<file path="src/rtl/ama_riscv_store_shift_mask_pkg.sv">
// Shared store/load-path definitions: access width encodings, byte-offset
// constants, the store FSM state enum and small alignment/mask helpers.
package ama_riscv_store_shift_mask_pkg;

  localparam int OFFSET_W = 2;
  localparam logic [OFFSET_W-1:0] OFFSET_0 = 2'd0;
  localparam logic [OFFSET_W-1:0] OFFSET_3 = 2'd3;

  typedef enum logic [1:0] {
    BYTE = 2'd0,
    HALF = 2'd1,
    WORD = 2'd2,
    RSVD = 2'd3
  } store_width_t;

  typedef enum logic [1:0] {
    IDLE  = 2'd0,
    BEAT0 = 2'd1,
    BEAT1 = 2'd2
  } store_state_t;

  // A half crossing into the next word, or any word not on a word boundary.
  function automatic logic is_unaligned(input store_width_t width,
                                        input logic [OFFSET_W-1:0] offset);
    logic res;
    case (width)
      HALF:    res = (offset == OFFSET_3);
      WORD:    res = (offset != OFFSET_0);
      default: res = 1'b0;
    endcase
    return res;
  endfunction

  function automatic logic [3:0] base_mask(input store_width_t width);
    logic [3:0] res;
    case (width)
      BYTE:    res = 4'b0001;
      HALF:    res = 4'b0011;
      WORD:    res = 4'b1111;
      default: res = 4'b0000;
    endcase
    return res;
  endfunction

endpackage

</file>
<file path="src/rtl/ama_riscv_store_shift_mask_if.sv">
// Data-memory write request bus between the store unit (master) and memory (slave).
interface ama_riscv_store_shift_mask_if;
  logic        dmem_valid;
  logic        dmem_ready;
  logic [29:0] dmem_addr;
  logic [31:0] dmem_wdata;
  logic [3:0]  dmem_we;

  modport master (output dmem_valid, output dmem_addr, output dmem_wdata,
                  output dmem_we, input dmem_ready);
  modport slave  (input dmem_valid, input dmem_addr, input dmem_wdata,
                  input dmem_we, output dmem_ready);
endinterface

</file>
<file path="src/rtl/ama_riscv_store_lane_gen.sv">
// Combinational lane placement: right-aligned store data and its byte mask are
// shifted into a two-word window (low half = beat 0, high half = beat 1).
module ama_riscv_store_lane_gen
  import ama_riscv_store_shift_mask_pkg::*;
(
  input  logic [OFFSET_W-1:0] offset,
  input  logic [1:0]          width,
  input  logic [31:0]         data,
  output logic [63:0]         lane_data,
  output logic [7:0]          lane_mask
);

  logic [3:0]  base_s;
  logic [31:0] data_masked_s;

  // Bytes above the access width are cleared so unwritten lanes carry zero.
  always_comb begin
    base_s        = base_mask(store_width_t'(width));
    data_masked_s = data & {{8{base_s[3]}}, {8{base_s[2]}},
                            {8{base_s[1]}}, {8{base_s[0]}}};
    lane_data     = {32'd0, data_masked_s} << {offset, 3'd0};
    lane_mask     = {4'd0, base_s} << offset;
  end

endmodule

</file>
<file path="src/rtl/ama_riscv_store_shift_mask.sv">
// Store shift/mask unit: turns a core store into lane-aligned dmem write beats.
// Define AMA_RISCV_STORE_SPLIT_EN to split unaligned stores into two beats;
// otherwise they are dropped and flagged with a one-cycle unaligned pulse.
module ama_riscv_store_shift_mask
  import ama_riscv_store_shift_mask_pkg::*;
(
  input  logic                         clk,
  input  logic                         rst,
  input  logic                         en,
  input  logic [31:0]                  addr,
  input  logic [1:0]                   width,
  input  logic [31:0]                  data_in,
  ama_riscv_store_shift_mask_if.master dmem,
  output logic                         busy,
  output logic                         unaligned
);

  store_state_t state_r;
  store_state_t state_nxt_s;
  logic         accept_s;
  logic         unaligned_s;
  logic         issue_s;
  logic         split_s;
  logic         unaligned_pulse_s;
  logic         hs_s;
  logic [63:0]  lane_data_s;
  logic [7:0]   lane_mask_s;
  logic [31:0]  hi_wdata_r;
  logic [3:0]   hi_we_r;
  logic         split_r;

  ama_riscv_store_lane_gen u_lane_gen (
    .offset    (addr[1:0]),
    .width     (width),
    .data      (data_in),
    .lane_data (lane_data_s),
    .lane_mask (lane_mask_s)
  );

  // Acceptance decode and next-state logic.
  always_comb begin
    accept_s    = en && (state_r == IDLE);
    unaligned_s = is_unaligned(store_width_t'(width), addr[1:0]);
    hs_s        = dmem.dmem_valid && dmem.dmem_ready;
`ifdef AMA_RISCV_STORE_SPLIT_EN
    issue_s           = accept_s && (store_width_t'(width) != RSVD);
    split_s           = unaligned_s;
    unaligned_pulse_s = 1'b0;
`else
    issue_s           = accept_s && (store_width_t'(width) != RSVD) && !unaligned_s;
    split_s           = 1'b0;
    unaligned_pulse_s = accept_s && unaligned_s;
`endif
    state_nxt_s = state_r;
    case (state_r)
      IDLE: begin
        if (issue_s) state_nxt_s = BEAT0;
        else         state_nxt_s = IDLE;
      end
      BEAT0: begin
        if (hs_s) state_nxt_s = split_r ? BEAT1 : IDLE;
        else      state_nxt_s = BEAT0;
      end
      BEAT1: begin
        if (hs_s) state_nxt_s = IDLE;
        else      state_nxt_s = BEAT1;
      end
      default: state_nxt_s = IDLE;
    endcase
  end

  // State register.
  always_ff @(posedge clk) begin
    if (rst) state_r <= IDLE;
    else     state_r <= state_nxt_s;
  end

  // Registered bus outputs; beat-1 lanes are captured at acceptance.
  always_ff @(posedge clk) begin
    if (rst) begin
      dmem.dmem_valid <= 1'b0;
      dmem.dmem_addr  <= 30'd0;
      dmem.dmem_wdata <= 32'd0;
      dmem.dmem_we    <= 4'd0;
      hi_wdata_r      <= 32'd0;
      hi_we_r         <= 4'd0;
      split_r         <= 1'b0;
      busy            <= 1'b0;
      unaligned       <= 1'b0;
    end else begin
      busy      <= (state_nxt_s != IDLE);
      unaligned <= unaligned_pulse_s;
      case (state_r)
        IDLE: begin
          if (issue_s) begin
            dmem.dmem_valid <= 1'b1;
            dmem.dmem_addr  <= addr[31:2];
            dmem.dmem_wdata <= lane_data_s[31:0];
            dmem.dmem_we    <= lane_mask_s[3:0];
            hi_wdata_r      <= lane_data_s[63:32];
            hi_we_r         <= lane_mask_s[7:4];
            split_r         <= split_s;
          end
        end
        BEAT0: begin
          if (hs_s) begin
            if (split_r) begin
              // 30-bit add wraps the top word address to zero.
              dmem.dmem_addr  <= dmem.dmem_addr + 30'd1;
              dmem.dmem_wdata <= hi_wdata_r;
              dmem.dmem_we    <= hi_we_r;
            end else begin
              dmem.dmem_valid <= 1'b0;
            end
          end
        end
        BEAT1: begin
          if (hs_s) dmem.dmem_valid <= 1'b0;
        end
        default: dmem.dmem_valid <= 1'b0;
      endcase
    end
  end

endmodule

</file>
<file path="src/flat_wrapper.sv">
// flat-port wrapper written by rule: the top's interface ports become plain ports
module ama_riscv_store_shift_mask_flat import ama_riscv_store_shift_mask_pkg::*;
  (clk, rst, en, addr, width, data_in, busy, unaligned, dmem_dmem_valid, dmem_dmem_addr, dmem_dmem_wdata, dmem_dmem_we, dmem_dmem_ready);
  ama_riscv_store_shift_mask_if dmem_i ();
  input  logic clk;
  input  logic rst;
  input  logic en;
  input  logic [31:0] addr;
  input  logic [1:0] width;
  input  logic [31:0] data_in;
  output logic busy;
  output logic unaligned;
  output wire logic [$bits(dmem_i.dmem_valid)-1:0] dmem_dmem_valid;
  output wire logic [$bits(dmem_i.dmem_addr)-1:0] dmem_dmem_addr;
  output wire logic [$bits(dmem_i.dmem_wdata)-1:0] dmem_dmem_wdata;
  output wire logic [$bits(dmem_i.dmem_we)-1:0] dmem_dmem_we;
  input wire logic [$bits(dmem_i.dmem_ready)-1:0] dmem_dmem_ready;
  assign dmem_dmem_valid = dmem_i.dmem_valid;
  assign dmem_dmem_addr = dmem_i.dmem_addr;
  assign dmem_dmem_wdata = dmem_i.dmem_wdata;
  assign dmem_dmem_we = dmem_i.dmem_we;
  assign dmem_i.dmem_ready = dmem_dmem_ready;
  ama_riscv_store_shift_mask u_core (.clk(clk), .rst(rst), .en(en), .addr(addr), .width(width), .data_in(data_in), .dmem(dmem_i), .busy(busy), .unaligned(unaligned));
endmodule
</file>
<file path="config.mk">
export PLATFORM = ihp-sg13g2
export DESIGN_NAME = ama_riscv_store_shift_mask_flat
export DESIGN_NICKNAME = d
export VERILOG_FILES = /design/src/rtl/ama_riscv_store_shift_mask_pkg.sv /design/src/rtl/ama_riscv_store_shift_mask_if.sv /design/src/rtl/ama_riscv_store_lane_gen.sv /design/src/rtl/ama_riscv_store_shift_mask.sv /design/src/flat_wrapper.sv
export SDC_FILE = /design/constraint.sdc
export NUM_CORES = 1
export LEC_CHECK = 0
export BUFFER_PORTS_ARGS = -buffer_cell sg13g2_buf_2
export CELL_PAD_IN_SITES_DETAIL_PLACEMENT = 1
export CELL_PAD_IN_SITES_GLOBAL_PLACEMENT = 1
export CORE_ASPECT_RATIO = 0.9
export CORE_MARGIN = 22
export CORE_UTILIZATION = 43
export DETAILED_ROUTE_END_ITERATION = 12
export MAX_ROUTING_LAYER = Metal4
export PLACE_DENSITY = 0.9
export SLEW_MARGIN = 15
export SYNTH_ARGS = -nofsm -noshare
export SYNTH_HDL_FRONTEND = slang
export SYNTH_SLANG_ARGS = --single-unit
</file>
<file path="constraint.sdc">
create_clock -name clk -period 1.5 [get_ports clk]
set_clock_uncertainty 0.05 [all_clocks]
set_input_delay 0.075 -clock clk [delete_from_list [all_inputs] [get_ports clk]]
set_output_delay 0.075 -clock clk [all_outputs]
set_load 0.02 [all_outputs]
</file>
# Yosys cells after proc, flatten, opt, wreduce, memory -nomap -nowiden
# Index checks and enable logic that the tools add are counted.
totals:
  register_bits: 71
  inputBits: 70
  out_inout_bits: 69
  elab_cells: 49
classes:
  n_eq_ne: 9
  n_shift: 2
  muxes: 15
  bitwise_logic: 2
  reduce_logical: 14
ops:
  columns: ["op", "n"]
  rows:
  - ["two-way mux 32 bit", 2]
  - ["two-way mux 30 bit", 2]
  - ["bitwise AND 32 bit", 1]
  - ["left shift 32 x 5 -> 32 bit", 1]
  - ["case mux 4 bit (3 select lines)", 1]
  - ["two-way mux 4 bit", 2]
  - ["== test 2 bit (second input constant)", 3]
  - ["!= test 2 x 1 -> 1 bit (second input constant)", 3]
  - ["case mux 2 bit (3 select lines)", 1]
  - ["nonzero test 2 bit", 3]
  - ["logical AND 1 bit", 5]
  - ["== test 2 x 1 -> 1 bit (second input constant)", 2]
  - ["logical NOT 2 bit", 2]
  - ["two-way mux 1 bit", 4]
  - ["case mux 1 bit (2 select lines)", 2]
  - ["AND reduction 4 bit", 1]
  - ["left shift 4 x 2 -> 4 bit", 1]
  - ["AND reduction 3 bit", 1]
  - ["two-way mux 2 bit", 1]
  - ["!= test 2 bit (second input constant)", 1]
  - ["OR reduction 2 bit", 1]
  - ["logical NOT 1 bit", 1]
  - ["NOT 1 bit", 1]

# Logic depth before layout (Yosys ltp)
# Gate-level depths: netlist of the first run.
depth:
  word_depth: 7
  ltp_mapped: 9
  mapped_depth_nobuf: 5

# Cells and area by module
# A second synthesis of the first run with hierarchy kept.
hier_totals:
  cells_unflattened: 523
  area_unflattened_um2: 8781.6
by_module_without_submodules:
  columns: ["module", "n_inst", "cells_per_inst", "area_each_um2", "seq_area_each_um2"]
  rows:
  - ["ama_riscv_store_shift_mask", 1, 317, 6520.9, 3478.2]
  - ["ama_riscv_store_lane_gen", 1, 206, 2260.7, 0.0]

# Worst setup path before layout of the first run
# No wires, ideal clock.
synth_timing:
  kind: "input to register"
  from: "input port width[1]"
  to: "register u_core.dmem.dmem_we[2] (netlist name)"
  setup_ns: 0.126
  arrival_time_ns: 0.869
  required_ns: 1.324
  setup_slack_ns: 0.454
  stages: 8
  n_path_buf: 3
  cell_sequence: "nor2b_1 -> buf_4 -> a22oi_1 -> nand4_1 -> buf_2 -> buf_8 -> or4_1 -> a21oi_1"
synth_via:
  elab_chain_cells: 6
  word_cells_on_any_way: 14
  classes_between: "eq/ne: 4; shift: 1; mux: 4; reduce/logical: 5"
synth_lines:
  columns: ["element", "line_no", "text"]
  rows:
  - ["from (decl)", "flat_wrapper.sv:9", "input logic [1:0] width;"]
  - ["== test 2 bit / == test 2 x 1 -> 1 bit (equally long branches)", "ama_riscv_store_shift_mask_pkg.sv:26, ama_riscv_store_shift_mask_pkg.sv:36", null]
  - ["case mux 1 bit (2 select lines)", "ama_riscv_store_shift_mask_pkg.sv:26", "case (width)"]
  - ["logical NOT 1 bit", "ama_riscv_store_shift_mask.sv:50", "issue_s = accept_s && (store_width_t'(width) != RSVD) && !unaligned_s;"]
  - ["logical AND 1 bit", "ama_riscv_store_shift_mask.sv:50", null]
  - ["!= test 2 x 1 -> 1 bit (no line)", null, null]
  - ["AND reduction 4 bit (no line)", null, null]
# Several ways; a longest one is shown, not always the timed one. The select of a mux whose other input is x is not followed.
# A chain may end at the register's enable or synchronous reset.

# Final worst setup path of the first run
layout_timing:
  from: "input port width[1]"
  to: "register u_core.dmem.dmem_addr[7] (netlist name)"
layout_via:
  elab_chain_cells: 6
  word_cells_on_any_way: 9
  classes_between: "eq/ne: 4; mux: 1; reduce/logical: 4"
layout_lines:
  columns: ["element", "line_no"]
  rows:
  - ["== test 2 bit / == test 2 x 1 -> 1 bit (equally long branches)", "ama_riscv_store_shift_mask_pkg.sv:26"]
  - ["case mux 1 bit (2 select lines)", "ama_riscv_store_shift_mask_pkg.sv:26"]
  - ["logical NOT 1 bit", "ama_riscv_store_shift_mask.sv:50"]
  - ["logical AND 1 bit *", "ama_riscv_store_shift_mask.sv:50"]
  - ["!= test 2 x 1 -> 1 bit (no line) *", null]
  - ["AND reduction 4 bit (no line) *", null]
# Mark *: on every way between the ends. The rest lies on a longest branch, timed or not.

==> metrics.yaml, run 1 <==
grt:
  grt_max_degree: 17
  antenna_found_initial: 0
  overflow: 0
  grt_pass1_vias: 4271
  grt_first_pass_wirelength_mm: 32.80
  grt_util_all_layers: 0.1461
min_path:
  min_path_cells: 4
  min_path_type: "primary input to register"
floorplan:
  placementRows: 30
  boundaryPins: 139
  die_h_microns: 161.2
  nWellTaps: 0
  die_w_microns: 174.2
  core-area_sq_mm: 0.01475
  initial_core_util: 0.4445
  die_area_sq_mm: 0.02807
yosys:
  synth_area_sq_mm: 0.006557
  yosysWarnings: 1
  ys_seq_area_frac: 0.5305
  syn_inst: 397
  ys_seq_elements: 71
  ys_types: 28
  syn_avg_cell_area_sq_um: 16.52
  synthFlopType: "dfrbpq_1"
sta:
  worstMarginPinSlew_ns: 0.2631
  drv_fanout: 1
  slew_headroom: 0.8951
  finalSetupViolations: 0
  fmax_ghz: 0.6833
  fin_crit_sh: 0.9756
  min_period_ns: 1.463
  hold_viol_final: 0
  setup_tns_ns: 0
  final-max-slew-violation-count: 0
setup_path:
  arrival_ns: 1.61
  cp_max_fo: 8
  crit_required_ns: 1.64
  cpMostUsedCell: "buf_1"
  critPathSlowestCell: "dlygate4sd3_1"
  endpoint_kind: "register"
  slowest_delay_ns: 0.36
  cp_cell_sequence: "dlygate4sd3_1 -> buf_2 -> nor2b_1 -> a22oi_1 -> and4_1 -> buf_1 -> buf_1 -> nand2_1 -> a21oi_1"
  crit_path_start_kind: "primary input"
  criticalPathCategory: "primary input to register"
  worstRegToRegCells: 6
cells_and_area:
  final_nets: 761
  n_antenna_cell: 0
  area_delta_synth_final_pct: 45.90
  drive_gt1_frac: 0.2350
  finalNonFillerCells: 698
  final_cell_mix: "146 x buf_2, 86 x nand2_1, 71 x dfrbpq_1, 71 x tiehi, 69 x a21oi_1"
  mostFrequentLayoutCell: "buf_2"
  seqCellArea_sq_mm: 0.003478
  fillers: 1022
  multiInputGateArea_sq_mm: 0.002654
power:
  switchingPower_w: 0.0009888
  comb_power_share: 0.137
  p_int_w: 0.003799
  power.leakage_nw: 305.0
  clock_power_share: 0.292
  p_seq_frac: 0.571
  power_density_mw_per_mm2: 500.5
  swShare: 0.2065
  vdd_drop_max_v: 0.006651
route:
  wl_per_cell_microns: 30.76
  drc: 0
  wl_metal3_mm: 8.936
  drtAntennaViolNets: 0
  drt_pass1_iterations: 5
  viasPerCell: 5.672
  dr_total_vias: 3959
  wl_metal2_mm: 11.88
  drt-initial-drc-count: 268
  wl_mm: 21.47
  wl_metal4_microns: 654
clock_tree:
  numCtsBuffers: 17
  clk_latency_ns: 0.33
  cts_tree: "built"
  h-tree-depth: 4
  clkTransAtPathRegs_ns: 0.03
  clock-sinks: 71
  cts_root_buf: "buf_4"
  clockBufferDepth: 2
placement:
  gp_congestion: 0.7530
  dp.cells: 622
  port_buffers: 138
  hpwlAfterDp_mm: 15.06
outcome:
  violations: "max-fanout violations"
  status: "complete, but fails checks"
run:
  max_cap_violations: 0
-- synthesized netlist by cell type (8+ instances only) --
cell type	instances	area (sq um)
nand3_1	17	154.2
dfrbpq_1	71	3478
nand2_1	86	624.2
nor2b_1	10	90.72
a221oi_1	16	232.2
mux2_1	16	290.3
nor3_1	20	181.4
nor2_1	11	79.83
inv_1	10	54.43
a22oi_1	9	97.64
a21oi_1	69	626.0
buf_2	8	72.58
or2_1	10	90.72
buf_1	19	137.9
-- logic make-up (layout without fill, tap and decap cells) --
| kind of cell | after synthesis | count (layout) | synth area share |
|---|---|---|---|
| AOI/OAI and AO/OA | 95 | 95 | 0.1472 |
| other | 1 | 71 | 0.001107 |
| DFF | 71 | 71 | 0.5305 |
| and+or+nand+nor | 168 | 168 | 0.2111 |
| buffers and inverters | 45 | 276 | 0.06364 |
| muxes | 16 | 16 | 0.04427 |
| xor gates and xnor gates | 1 | 1 | 0.002214 |
-- flip-flops by register name, summed over array words and instances (netlist names) --
register                flops
u_core.busy                 1
u_core.dmem.dmem_addr      30
u_core.dmem.dmem_valid      1
u_core.dmem.dmem_wdata     32
u_core.dmem.dmem_we         4
u_core.state_r              2
u_core.unaligned            1
-- power by group through the flow --
stage	registers [W]	clock network (W)	logic [W]
after floorplan	0.00281	0	0.000263
after global placement	0.00275	0	0.000524
after detailed placement	0.00276	0	0.000544
after CTS	0.00273	0.00139	0.000624
after global routing	0.00274	0.00150	0.000707
final	0.00273	0.00140	0.000654
-- repair_timing --
item | CTS | global route
hold buffers | 45 | 1
endpoints found under the setup margin | 0 | 6
setup buffers | 0 | 4
gates resized for setup | 0 | 5
endpoints found under the hold margin | 51 | 1
-- layer usage --
metal	vias up	track usage	share of wire
Metal3	101	0.1535	0.42
Metal2	1900	0.2765	0.55
Metal1	1958	-	-
Metal4	0	0.006014	0.030
Metal5	-	-	0
-- path summary, 6_finish.rpt --
| check | startpoint | end | slack, ns |
|---|---|---|---|
| setup / recovery | width[1] | u_core.dmem.dmem_addr[7]$_SDFFE_PP0P_ | 0.04 |
| hold / removal | data_in[15] | u_core.dmem.dmem_wdata[23]$_SDFFE_PP0P_ | 0.02 |
| setup reg to reg | u_core.state_r[0]$_SDFF_PP0_ | u_core.dmem.dmem_addr[7]$_SDFFE_PP0P_ | 0.10 |
| hold reg to reg | u_core.dmem.dmem_wdata[3]$_SDFFE_PP0P_ | u_core.dmem.dmem_wdata[3]$_SDFFE_PP0P_ | 0.25 |
-- layout make-up --
class / count / area share
clock buffer: 17 / 0.04096
clock inverter: 9 / 0.005120
inverter: 10 / 0.005689
multi-input combinational: 280 / 0.2775
sequential: 71 / 0.3635
tie: 71 / 0.05386
timing repair buffer: 240 / 0.2534
-- worst max-delay path: cells and delay by family --
family          cells  cell delay (ns)
buf+inv             4             0.84
simple gates        3             0.42
compound gates      2             0.26
-- stage by stage --
| step | hold slack, ns | setup WS, ns | cell area, sq um | power, W | utilization |
|---|---|---|---|---|---|
| after CTS | 0.005811 | 0.01448 | 9513 | 0.004747 | 0.6449 |
| after floorplan | 0.1094 | 0.4544 | 7065 | 0.003068 | - |
| after global placement | 0.1913 | 0.1988 | 8337 | 0.003275 | 0.5652 |
| final | 0.01877 | 0.03653 | 9567 | 0.004788 | 0.6486 |
| after detailed placement | 0.1943 | 0.1032 | 8337 | 0.003299 | 0.5652 |
| after global routing | 0.009793 | -0.006589 | 9567 | 0.004952 | 0.6486 |
(Power assumes the default switching activity.)
==> inputs of run 2 (changes only) <==
- REMOVE_ABC_BUFFERS: not set -> 1
==> metrics.yaml, run 2 (synthesized netlist as in run 1, its figures left out) <==
sta:
  final-max-slew-violation-count: 0  # unchanged
  worstMarginPinSlew_ns: 0.2463  # -0.01680 ns
  fin_ws_ns: 0.05680  # +0.02027 ns
  fmax_ghz: 0.6929  # +1.4%
  finalSetupViolations: 0  # unchanged
  min_period_ns: 1.443  # -0.02027 ns
  fin_crit_sh: 0.9621  # -0.01352
  rsz0062_at_grt: "no"
  hold_viol_final: 0  # unchanged
  slew_headroom: 0.9018  # +0.006699
  drv_fanout: 1  # unchanged
clock_tree:
  clk_latency_ns: 0.33  # about the same
  clock-sinks: 71  # unchanged
  clkTransAtPathRegs_ns: 0.03  # about the same
  h-tree-depth: 4  # unchanged
  cts_setup_buffers: 0  # unchanged
  numCtsBuffers: 17  # unchanged
  cts_root_buf: "buf_4"
  cts_tree: "built"
  clockBufferDepth: 2  # unchanged
route:
  wl_per_cell_microns: 28.53  # -7.3%
  wl_metal3_mm: 8.517  # -4.7%
  wl_metal2_mm: 10.93  # -8.0%
  drt-initial-drc-count: 183  # -32%
  drc: 0  # unchanged
  dr_total_vias: 3765  # -4.9%
  viasPerCell: 5.449  # -3.9%
  top_layer: "Metal4"
  drtAntennaViolNets: 0  # unchanged
  wl_metal4_microns: 270  # -59%
  wl_mm: 19.71  # -8.2%
  drt_pass1_iterations: 4  # -1
power:
  vdd_drop_max_v: 0.008110  # +22%
  power_density_mw_per_mm2: 495.6  # -0.98%
  power.leakage_nw: 312.9  # +2.6%
cells_and_area:
  largest_reg_flops: 32  # unchanged
  mostFrequentLayoutCell: "buf_2"
  seqCellArea_sq_mm: 0.003478  # unchanged
  final_cell_mix: "143 x buf_2, 86 x nand2_1, 71 x dfrbpq_1, 71 x tiehi, 69 x a21oi_1"
  drive_gt1_frac: 0.2446  # +0.009616
  n_antenna_cell: 0  # unchanged
  fillers: 995  # -2.6%
  final_nets: 754  # -0.92%
  fin_area_sq_mm: 0.009615  # +0.49%
  largest_register: "u_core.dmem.dmem_wdata"
  area_delta_synth_final_pct: 46.62
  largestRegisters: "u_core.dmem.dmem_wdata: 32 flops, u_core.dmem.dmem_addr: 30 flops, u_core.dmem.dmem_we: 4 flops"
  multiInputGateArea_sq_mm: 0.002654  # unchanged
grt:
  grt_util_all_layers: 0.1337  # -0.01241
  grt_pass1_vias: 4045  # -5.3%
  grt_first_pass_wirelength_mm: 30.05  # -8.4%
  grt_max_degree: 17  # unchanged
  overflow: 0  # unchanged
  antenna_found_initial: 0  # unchanged
min_path:
  min_path_type: "primary input to register"
setup_path:
  crit_required_ns: 1.66  # +0.02 ns
  arrival_ns: 1.60  # about the same
  cp_max_fo: 8  # unchanged
  criticalPathCategory: "primary input to register"
  endpoint_kind: "register"
  crit_path_start_kind: "primary input"
outcome:
  status: "complete, but fails checks"
  violations: "max-fanout violations"
floorplan:
  placementRows: 30  # unchanged
  core-area_sq_mm: 0.01475  # unchanged
  die_h_microns: 161.2  # unchanged
  initial_core_util: 0.4445  # unchanged
  die_area_sq_mm: 0.02807  # unchanged
  nWellTaps: 0  # unchanged
  boundaryPins: 139  # unchanged
  die_w_microns: 174.2  # unchanged
placement:
  hpwlAfterDp_mm: 14.91  # -0.97%
  placed_area_sq_mm: 0.008453  # +1.4%
  gp_congestion: 0.7160  # -4.9%
  port_buffers: 138  # unchanged
  pre_cts_ws_ns: 0.1164  # +0.01319 ns
run:
  max_cap_violations: 0  # unchanged
==> run 2: where the power goes <==
| part | switching, W | internal, W |
|---|---|---|
| Sequential | 0.0000365 | 0.00269 |
| Combinational | 0.000354 | 0.000301 |
| Clock | 0.000558 | 0.000822 |
| Total | 0.000948 | 0.00382 |
==> run 2: path summary, 6_finish.rpt <==
check,depth (start not counted),from,end,slack (ns)
setup / recovery,10,width[1],u_core.dmem.dmem_addr[17]$_SDFFE_PP0P_,0.06
hold / removal,4,data_in[12],u_core.dmem.dmem_wdata[20]$_SDFFE_PP0P_,0.02
setup reg to reg,7,u_core.state_r[0]$_SDFF_PP0_,u_core.dmem.dmem_addr[17]$_SDFFE_PP0P_,0.08
hold reg to reg,2,u_core.dmem.dmem_addr[19]$_SDFFE_PP0P_,u_core.dmem.dmem_addr[19]$_SDFFE_PP0P_,0.25
==> run 2: cell type report <==
type,count,area share
clock inverter,9,0.005095
tie,71,0.05359
inverter,10,0.005661
timing repair buffer,233,0.2570
sequential,71,0.3618
multi-input combinational,280,0.2761
clock buffer,17,0.04076
==> run 2: through the flow <==
stage	std cells	utilization	setup TNS, ns	power [W]	hold slack [ns]
floorplan	432	-	-78.39	0.003015	0.07772
global placement	621	0.5731	0	0.003304	0.1941
detailed placement	621	0.5731	0	0.003326	0.2024
CTS	691	0.6517	0	0.004765	0.008208
global route	691	0.6518	0	0.004929	0.001571
finish	691	0.6518	0	0.004765	0.01886
==> run 2: critical path, stage by stage <==
cell and delay [ns]:
dlygate4sd3_1 0.36, buf_2 0.09, nor2b_1 0.10, a22oi_1 0.13, nand4_1 0.23, buf_1 0.15
buf_2 0.13, buf_1 0.17, nand2_1 0.08, a21oi_1 0.08
==> run 2: routing by layer <==
metal / track usage / vias to the layer above
Metal5: - / -
Metal4: 0 / 0
Metal3: 0.1452 / 61
Metal2: 0.2523 / 1763
Metal1: - / 1941
==> run 2: timing repair <==
action / 4_1_cts / 5_1_grt
resized for setup: 0 / 1
endpoints found under the setup margin: 0 / 1
hold buffers: 44 / 0
endpoints found under the hold margin: 53 / 0
==> inputs of run 3 (changes only) <==
- ABC_AREA: not set -> 1
- CORE_ASPECT_RATIO: 0.9 -> 1.2
- CORE_UTILIZATION: 43 -> 44
- PLACE_DENSITY: 0.9 -> 0.91
==> metrics.yaml, run 3 <==
outcome:
  status: "complete, but fails checks"
  violations: "max-fanout violations"
clock_tree:
  cts_root_buf: "buf_8"
  cts_tree: "built"
  numCtsBuffers: 17  # unchanged
  clk_latency_ns: 0.29  # -0.04 ns
  clkTransAtPathRegs_ns: 0.03  # about the same
  h-tree-depth: 4  # unchanged
  clock-sinks: 71  # unchanged
  clockBufferDepth: 2  # unchanged
floorplan:
  die_area_sq_mm: 0.03081  # +9.8%
  placementRows: 37  # +23%
  nWellTaps: 0  # unchanged
  boundaryPins: 139  # unchanged
  die_w_microns: 164.0  # -5.9%
  initial_core_util: 0.4545  # +0.009940
  die_h_microns: 187.9  # +17%
  core-area_sq_mm: 0.01672  # +13%
route:
  wl_per_cell_microns: 28.45  # -0.28%
  dr_total_vias: 4489  # +19%
  wl_metal2_mm: 12.75  # +17%
  drc: 0  # unchanged
  wl_mm: 23.27  # +18%
  wl_metal3_mm: 9.625  # +13%
  drt-initial-drc-count: 310  # +69%
  drtAntennaViolNets: 0  # unchanged
  viasPerCell: 5.488  # +0.72%
  drt_pass1_iterations: 5  # +1
  wl_metal4_microns: 896  # +230%
cells_and_area:
  area_delta_synth_final_pct: 40.72
  largest_register: "u_core.dmem.dmem_wdata"
  n_antenna_cell: 0  # unchanged
  final_cell_mix: "147 x buf_2, 123 x nand2_1, 71 x dfrbpq_1, 71 x tiehi, 58 x nand2b_1"
  postLayoutCoreUtil: 0.6395  # -0.01225
  final_nets: 881  # +17%
  finalNonFillerCells: 818  # +18%
  largest_reg_flops: 32  # unchanged
  fillers: 1168  # +17%
  largestRegisters: "u_core.dmem.dmem_wdata: 32 flops, u_core.dmem.dmem_addr: 30 flops, u_core.dmem.dmem_we: 4 flops"
  mostFrequentLayoutCell: "buf_2"
  drive_gt1_frac: 0.2653  # +0.02071
grt:
  grt_pass1_vias: 4695  # +16%
  antenna_found_initial: 0  # unchanged
  grt_first_pass_wirelength_mm: 34.58  # +15%
  grt_util_all_layers: 0.1397  # +0.005968
  overflow: 0  # unchanged
  grt_max_degree: 17  # unchanged
setup_path:
  rrSetupSlack_ns: 0.07  # about the same
  arrival_ns: 1.55  # -0.05 ns
  cp_max_fo: 8  # unchanged
  crit_end: "u_core.dmem.dmem_addr[15]$_SDFFE_PP0P_"
  crit_required_ns: 1.61  # -0.05 ns
  endpoint_kind: "register"
  r2r_start: "u_core.state_r[1]$_SDFF_PP0_"
  worstRegToRegCells: 11  # +4
  criticalPathCategory: "register to register"
  setup.worst_path.start: "u_core.state_r[1]$_SDFF_PP0_"
  r2r-end: "u_core.dmem.dmem_addr[15]$_SDFFE_PP0P_"
  crit_path_start_kind: "register"
yosys:
  synth_area_sq_mm: 0.007597  # +16%
  netlist_top_cells_area: "dfrbpq_1 46%, nand2_1 12%, nand2b_1 6.9%"
  synthFlopType: "dfrbpq_1"
  synth_common_cells: "123 x nand2_1, 71 x dfrbpq_1, 58 x nand2b_1, 58 x nor2_1, 46 x nand3_1"
  ys_seq_elements: 71  # unchanged
  synth.most_common_cell: "nand2_1"
  ys_types: 25  # -11%
  yosysWarnings: 1  # unchanged
  syn_inst: 524  # +32%
  synth_top_area_cell: "dfrbpq_1"
  ys_seq_area_frac: 0.4578  # -0.07262
  synth_top_area_share: 0.4578  # -0.07262
  syn_avg_cell_area_sq_um: 14.50  # -12%
sta:
  fmax_ghz: 0.6987  # +0.83%
  holdWs_ns: 0.02649  # +0.007624 ns
  drv_fanout: 1  # unchanged
  worstMarginPinSlew_ns: 0.2613  # +0.01502 ns
  finalSetupViolations: 0  # unchanged
  slew_headroom: 0.8958  # -0.005992
  hold_viol_final: 0  # unchanged
  fin_ws_ns: 0.06870  # +0.01190 ns
  final-max-slew-violation-count: 0  # unchanged
  fin_crit_sh: 0.9542  # -0.007935
  min_period_ns: 1.431  # -0.01190 ns
  rsz0062_at_grt: "no"
power:
  power_density_mw_per_mm2: 562.3  # +13%
  p_total_w: 0.006011  # +26%
  power.leakage_nw: 361.1  # +15%
  vdd_drop_max_v: 0.005908  # -27%
placement:
  gp_congestion: 0.7102  # -0.81%
  pre_cts_ws_ns: 0.1081  # -0.008322 ns
  dp.cells: 753  # +21%
  hpwlAfterDp_mm: 16.36  # +9.7%
  port_buffers: 138  # unchanged
min_path:
  hp-start: "data_in[2]"
  min_path_type: "primary input to register"
run:
  max_cap_violations: 0  # unchanged
-- run 3: worst max-delay path: stages, from the launching register on --
cell	delay, ns
dfrbpq_1	0.18
inv_2	0.04
nand3_1	0.12
nor2_2	0.08
nand3_1	0.09
buf_4	0.11
buf_8	0.08
buf_2	0.09
buf_1	0.15
nand2b_1	0.09
nand2_1	0.11
nor2_2	0.10
-- run 3: cell type report --
cell class                 count  area [sq um]  share of cell area
tie                           71         515.3             0.04820
multi-input combinational    400          3466              0.3242
sequential                    71          3478              0.3254
clock inverter                 9         48.99            0.004583
clock buffer                  17         749.3             0.07010
timing repair buffer         240          2366              0.2213
inverter                      10         67.13            0.006280
-- run 3: what timing repair did --
item                                   CTS  global route
setup buffers                            0             3
resized for setup                        0             1
setup endpoints to repair                0             8
hold buffers                            35             1
endpoints found under the hold margin   38             1
-- run 3: through the flow --
stage	instance area [sq um]	setup TNS [ns]
6_report	10690	0
5_1_grt	10690	0
4_1_cts	10640	0
3_5_place_dp	9272	0
3_3_place_gp	9264	0
2_1_floorplan	7523	-155.77
-- run 3: worst min path at each step --
stage / to / cells past startpoint / slack [ns]
finish: u_core.dmem.dmem_wdata[2]$_SDFFE_PP0P_ / 4 / 0.03
global route: u_core.dmem.dmem_wdata[5]$_SDFFE_PP0P_ / 4 / 0.02
CTS: u_core.dmem.dmem_wdata[5]$_SDFFE_PP0P_ / 4 / 0.007
detailed placement: u_core.dmem.dmem_addr[26]$_SDFFE_PP0P_ / 3 / 0.20
global placement: u_core.dmem.dmem_addr[8]$_SDFFE_PP0P_ / 3 / 0.20
floorplan: u_core.busy$_SDFF_PP0_ / 1 / 0.08
-- run 3: cell families after synthesis --
family | synth area share
AOI/OAI and AO/OA | 0.04275
xor gates and xnor gates | 0.001911
buffers and inverters | 0.08550
DFF | 0.4578
other | 0.0009553
and+or+nand+nor | 0.4110
-- run 3: power by group --
part           total (W)  internal, W  switching (W)
Sequential       0.00280      0.00275      0.0000500
Combinational   0.000892     0.000377       0.000515
Clock            0.00232      0.00161       0.000704
-- run 3: per-layer routing --
layer | share of wire | vias to the layer above | GRT usage
Metal1 | - | 2240 | -
Metal2 | 0.55 | 2099 | 0.2747
Metal3 | 0.41 | 150 | 0.1434
Metal4 | 0.039 | 0 | 0
Metal5 | 0 | - | -
